$ cat src/rtl/coin_acceptor.sv
// Coin-slot front end: synchronise, debounce and validate nickel/dime switches, buffer one coin.
// Optional COIN_ACCEPTOR_STATS_EN adds saturating nickel/dime/reject counters.
module coin_acceptor #(
  parameter int DEBOUNCE_CYCLES = 4,
  parameter int CNT_W           = 8
) (
  input  logic       clock,
  input  logic       reset,
  input  logic       nickel_sw,
  input  logic       dime_sw,
  input  logic       hold,
  output logic [1:0] coin,
  output logic       reject,
  output logic       pending
`ifdef COIN_ACCEPTOR_STATS_EN
  ,
  output logic [CNT_W-1:0] nickel_count,
  output logic [CNT_W-1:0] dime_count,
  output logic [CNT_W-1:0] reject_count
`endif
);

  localparam logic [7:0] LAST = 8'(DEBOUNCE_CYCLES - 1);

  typedef enum logic [1:0] {IDLE, DEBOUNCE, WAIT_RELEASE} state_t;

  state_t     state;
  logic [1:0] sync1, sync2, s;
  logic [1:0] cand, pend_code;
  logic [7:0] cnt;
  logic       pend_v, issue;

  always_ff @(posedge clock or posedge reset) begin
    if (reset) begin
      sync1 <= '0;
      sync2 <= '0;
    end else begin
      sync1 <= {dime_sw, nickel_sw};
      sync2 <= sync1;
    end
  end

  assign s       = sync2;
  assign issue   = pend_v && !hold;
  assign coin    = issue ? pend_code : 2'b00;
  assign pending = pend_v;

  always_ff @(posedge clock or posedge reset) begin
    if (reset) begin
      state     <= IDLE;
      cnt       <= '0;
      cand      <= '0;
      pend_code <= '0;
      pend_v    <= 1'b0;
      reject    <= 1'b0;
    end else begin
      reject <= 1'b0;
      if (issue) pend_v <= 1'b0;
      case (state)
        IDLE: begin
          if (s != 2'b00) begin
            cand  <= s;
            cnt   <= 8'd1;
            state <= DEBOUNCE;
          end
        end
        DEBOUNCE: begin
          if (s != cand) begin
            state <= IDLE;
          end else if (cnt == LAST) begin
            state <= WAIT_RELEASE;
            cnt   <= '0;
            // A coin issued this very cycle frees the buffer for the new one.
            if (cand == 2'b11 || (pend_v && !issue)) begin
              reject <= 1'b1;
            end else begin
              pend_code <= cand;
              pend_v    <= 1'b1;
            end
          end else begin
            cnt <= cnt + 8'd1;
          end
        end
        WAIT_RELEASE: begin
          if (s != 2'b00) begin
            cnt <= '0;
          end else if (cnt == LAST) begin
            state <= IDLE;
            cnt   <= '0;
          end else begin
            cnt <= cnt + 8'd1;
          end
        end
        default: state <= IDLE;
      endcase
    end
  end

`ifdef COIN_ACCEPTOR_STATS_EN
  always_ff @(posedge clock or posedge reset) begin
    if (reset) begin
      nickel_count <= '0;
      dime_count   <= '0;
      reject_count <= '0;
    end else begin
      if (coin == 2'b01 && nickel_count != '1) nickel_count <= nickel_count + 1'b1;
      if (coin == 2'b10 && dime_count != '1)   dime_count   <= dime_count + 1'b1;
      if (reject && reject_count != '1)        reject_count <= reject_count + 1'b1;
    end
  end
`endif

endmodule
$ cat config.mk
export PLATFORM = asap7
export DESIGN_NAME = coin_acceptor
export DESIGN_NICKNAME = d
export VERILOG_FILES = /design/src/rtl/coin_acceptor.sv
export SDC_FILE = /design/constraint.sdc
export NUM_CORES = 1
export LEC_CHECK = 0
export BUFFER_PORTS_ARGS = -buffer_cell BUFx2_ASAP7_75t_R
export CELL_PAD_IN_SITES_DETAIL_PLACEMENT = 1
export CELL_PAD_IN_SITES_GLOBAL_PLACEMENT = 2
export CORE_MARGIN = 1.5
export CORE_UTILIZATION = 35
export CORNER = BC
export CTS_BUF_LIST = BUFx4_ASAP7_75t_R
export DETAILED_ROUTE_END_ITERATION = 7
export HOLD_SLACK_MARGIN = 6.0
export PLACE_DENSITY = 0.74
export SETUP_SLACK_MARGIN = 30.0
export SYNTH_ARGS = -nofsm -noshare
export SYNTH_HDL_FRONTEND = slang
export SYNTH_SLANG_ARGS = --single-unit
$ cat constraint.sdc
# times in ps, capacitances in fF
create_clock -name clock -period 230 [get_ports clock]
set_input_delay 23 -clock clock [delete_from_list [all_inputs] [get_ports clock]]
set_output_delay 23 -clock clock [all_outputs]
set_load 0.5 [all_outputs]
==> results by group <==
Run status
  – Status: complete, no violations

Setup path
  – R2r setup slk: 44 ps
  – CP max FO: 5
  – CP Data Arrival Time: 212 ps
  – Worst reg2reg path endpoint: cnt[0]
  – Reg2Reg Depth: 5
  – Worst Setup Start Kind: flop
  – Nature of the critical path endpoint: flop
  – WS Path Type: reg -> reg
  – Reg2reg start: s[0]
  – Crit path required time: 256 ps

Clock network
  – Clk pin slew, worst setup/hold paths: 17 ps
  – # clock sinks: 20
  – CTS Buffer Depth: 2
  – Clock root buffer: BUFx4
  – CTS tree: done
  – Post-CTS Resized: 0
  – Max H-tree Level: 1
  – CTS buffer count: 3
  – Worst skew pair latency: 39 ps

Placement
  – Placed instance area: 17.8 sq um
  – Final HPWL DP: 196 um
  – Post-Place Setup Slack: 30.5 ps
  – IO Port Bufs: 8
  – Number of cells after detailed placement: 173
  – Gp weighted congestion: 0.487

Layout
  – Area Growth Syn to Fin: 23.9%
  – Final core occ: 0.446
  – Post-layout nets: 145
  – Share of cells above drive strength 1: 0.317
  – Diodes inserted: 0
  – Non-filler cells, final: 187
  – Final instance area: 19.0 sq um

Power and ir drop
  – Worst vdd ir: 4.45 mV
  – Pleak: 8.73 nW
  – P per Cell Area: 29200 nW/um^2
  – Total power: 0.555 mW

Floorplan
  – Die Span X: 9.62 um
  – Area of the core: 42.7 sq um
  – Die ar.: 92.6 sq um
  – Die Ht: 9.62 um
  – Site Rows: 24
  – Num ports: 9
  – Starting Density: 0.360

Logic synthesis
  – Yosys cell types: 28
  – Ys flop type: DFFASRHQNx1
  – Synth Cell Area: 15.4 sq um
  – Sequential element share of the synthesized area: 0.494
  – Mean Syn Cell Area: 0.154 sq um
  – Synth area leader: DFFASRHQNx1
  – Yosys top cell area share: 0.494
  – Main area contributors after synthesis: DFFASRHQNx1 (49%), OAI21x1 (6.8%), OA211x2 (5.3%)
  – Yosys warns: 1
  – Cells after Synth: 100
  – Post-synthesis register bit count: 20
  – FFs w/ async S/R, synth: 1.00

Timing
  – RSZ-0062 raised after global routing: false
  – Fin Clk Skew: 1.73 ps
  – Fin Hold WS: 11.6 ps
  – Fin. max-slew vios: 0
  – FMAX: 5.38 GHz
  – Final worst path period need: 186 ps
  – TNS Setup: 0 ps
  – Final worst setup slack: 44.1 ps
  – Tcrit/Tclk final: 0.808
  – Slew HR: 0.623
  – Worst-Margin Slew: 121 ps
  – Final setup violation count: 0
  – Endpoints failing hold: 0

Routing
  – Via Count: 1007
  – Drt wl/cell: 1.41 um
  – Detailed Route WL: 263 um
  – Starting DRT DRC Count: 29
  – Vias per cell: 5.39
  – Drt drc: 0
  – DRT antenna net count: 0
  – TritonRoute pass-1 iters: 3

GRT
  – GRT Residual Overflow: 0
  – Largest net degree at the start of global routing: 21
  – GRT Total Usage: 0.0375
  – First-pass GRT wire length: 428 um
  – Number of global-route vias before repair: 996

Job
  – Max Cap Viol: 0

Worst hold path
  – Worst hold-check path type: in -> async
cell usage after synthesis, types with 2 or more instances:
library cell	number
DFFASRHQNx1	20
OA21x2	4
AO21x1	2
OR2x2	2
AO32x1	2
OA211x2	7
OR3x1	5
INVx1	12
NOR2x1	6
AND4x2	2
AND3x1	4
NAND2x1	8
OAI21x1	9
BUFx6f	3
metal layers:
metal	share of wire	wire [um]	global-route usage	vias up
M1	-	-	-	400
M2	0.42	111	0.0785	584
M6	0	0	0	0
M5	0.023	6	0.0118	0
M7	0	0	0	-
M3	0.51	133	0.0769	16
M4	0.046	12	0.0150	7
cells by family after synthesis:
kind of cell | after synthesis | share of synthesized area
buffers and inverters | 16 | 0.0674
other | 1 | 0.00285
xor gates and xnor gates | 3 | 0.0323
AOI/OAI and AO/OA | 27 | 0.198
DFF | 20 | 0.494
and+or+nand+nor | 33 | 0.205
repair_timing:
item                                    CTS  global route
hold buffers                              7             0
hold endpoints to repair                  4             0
endpoints found under the setup margin    1             0
setup buffers                             3             0
power breakdown:
group	switching, mW	total [mW]	internal (mW)
clock network	0.0431	0.0759	0.0329
registers	0.0419	0.193	0.151
logic	0.147	0.286	0.139
total	0.232	0.555	0.323
how the worst max path moves through the flow:
stage | start | endpoint | slack [ps]
after CTS | s[0] | cnt[0] | 44
after detailed placement | s[0] | cnt[7] | 30
after global routing | s[0] | cnt[4] | 38
after global placement | s[0] | cnt[7] | 32
final | s[0] | cnt[0] | 44
after floorplan | s[0] | cnt[3] | 50
flip-flops by register name, indices dropped and copies added, names as in the netlist:
register	flops
reject	1
state	2
pend_code	2
cand	2
cnt	8
sync1	2
s	2
pending	1
worst max-delay path: stages, from the launching register on:
cell         delay (ps)
DFFASRHQNx1          59
XNOR2x1              22
OA211x2              30
OA21x2               24
OA211x2              29
AOI21x1               9
cell type report:
type / instances / area, sq um
fill: 292 / 23.7
tie: 20 / 0.875
inverter: 12 / 0.525
sequential: 20 / 7.58
multi-input combinational: 63 / 6.69
timing repair buffer: 20 / 1.59
clock buffer: 3 / 0.306
clock inverter: 1 / 0.0583
tap: 48 / 1.40
cell usage in the layout (no fill, tap or decap), types with 2 or more instances in the layout:
cell	count
AND3x1	4
AND4x2	2
AO21x1	2
AO32x1	2
BUFx2	15
BUFx3	4
BUFx4	3
DFFASRHQNx1	20
INVx1	12
NAND2x1	8
NOR2x1	6
OA211x2	7
OA21x2	4
OAI21x1	9
OR2x2	2
OR3x1	5
TIEHIx1	20
(Power assumes the default switching activity.)
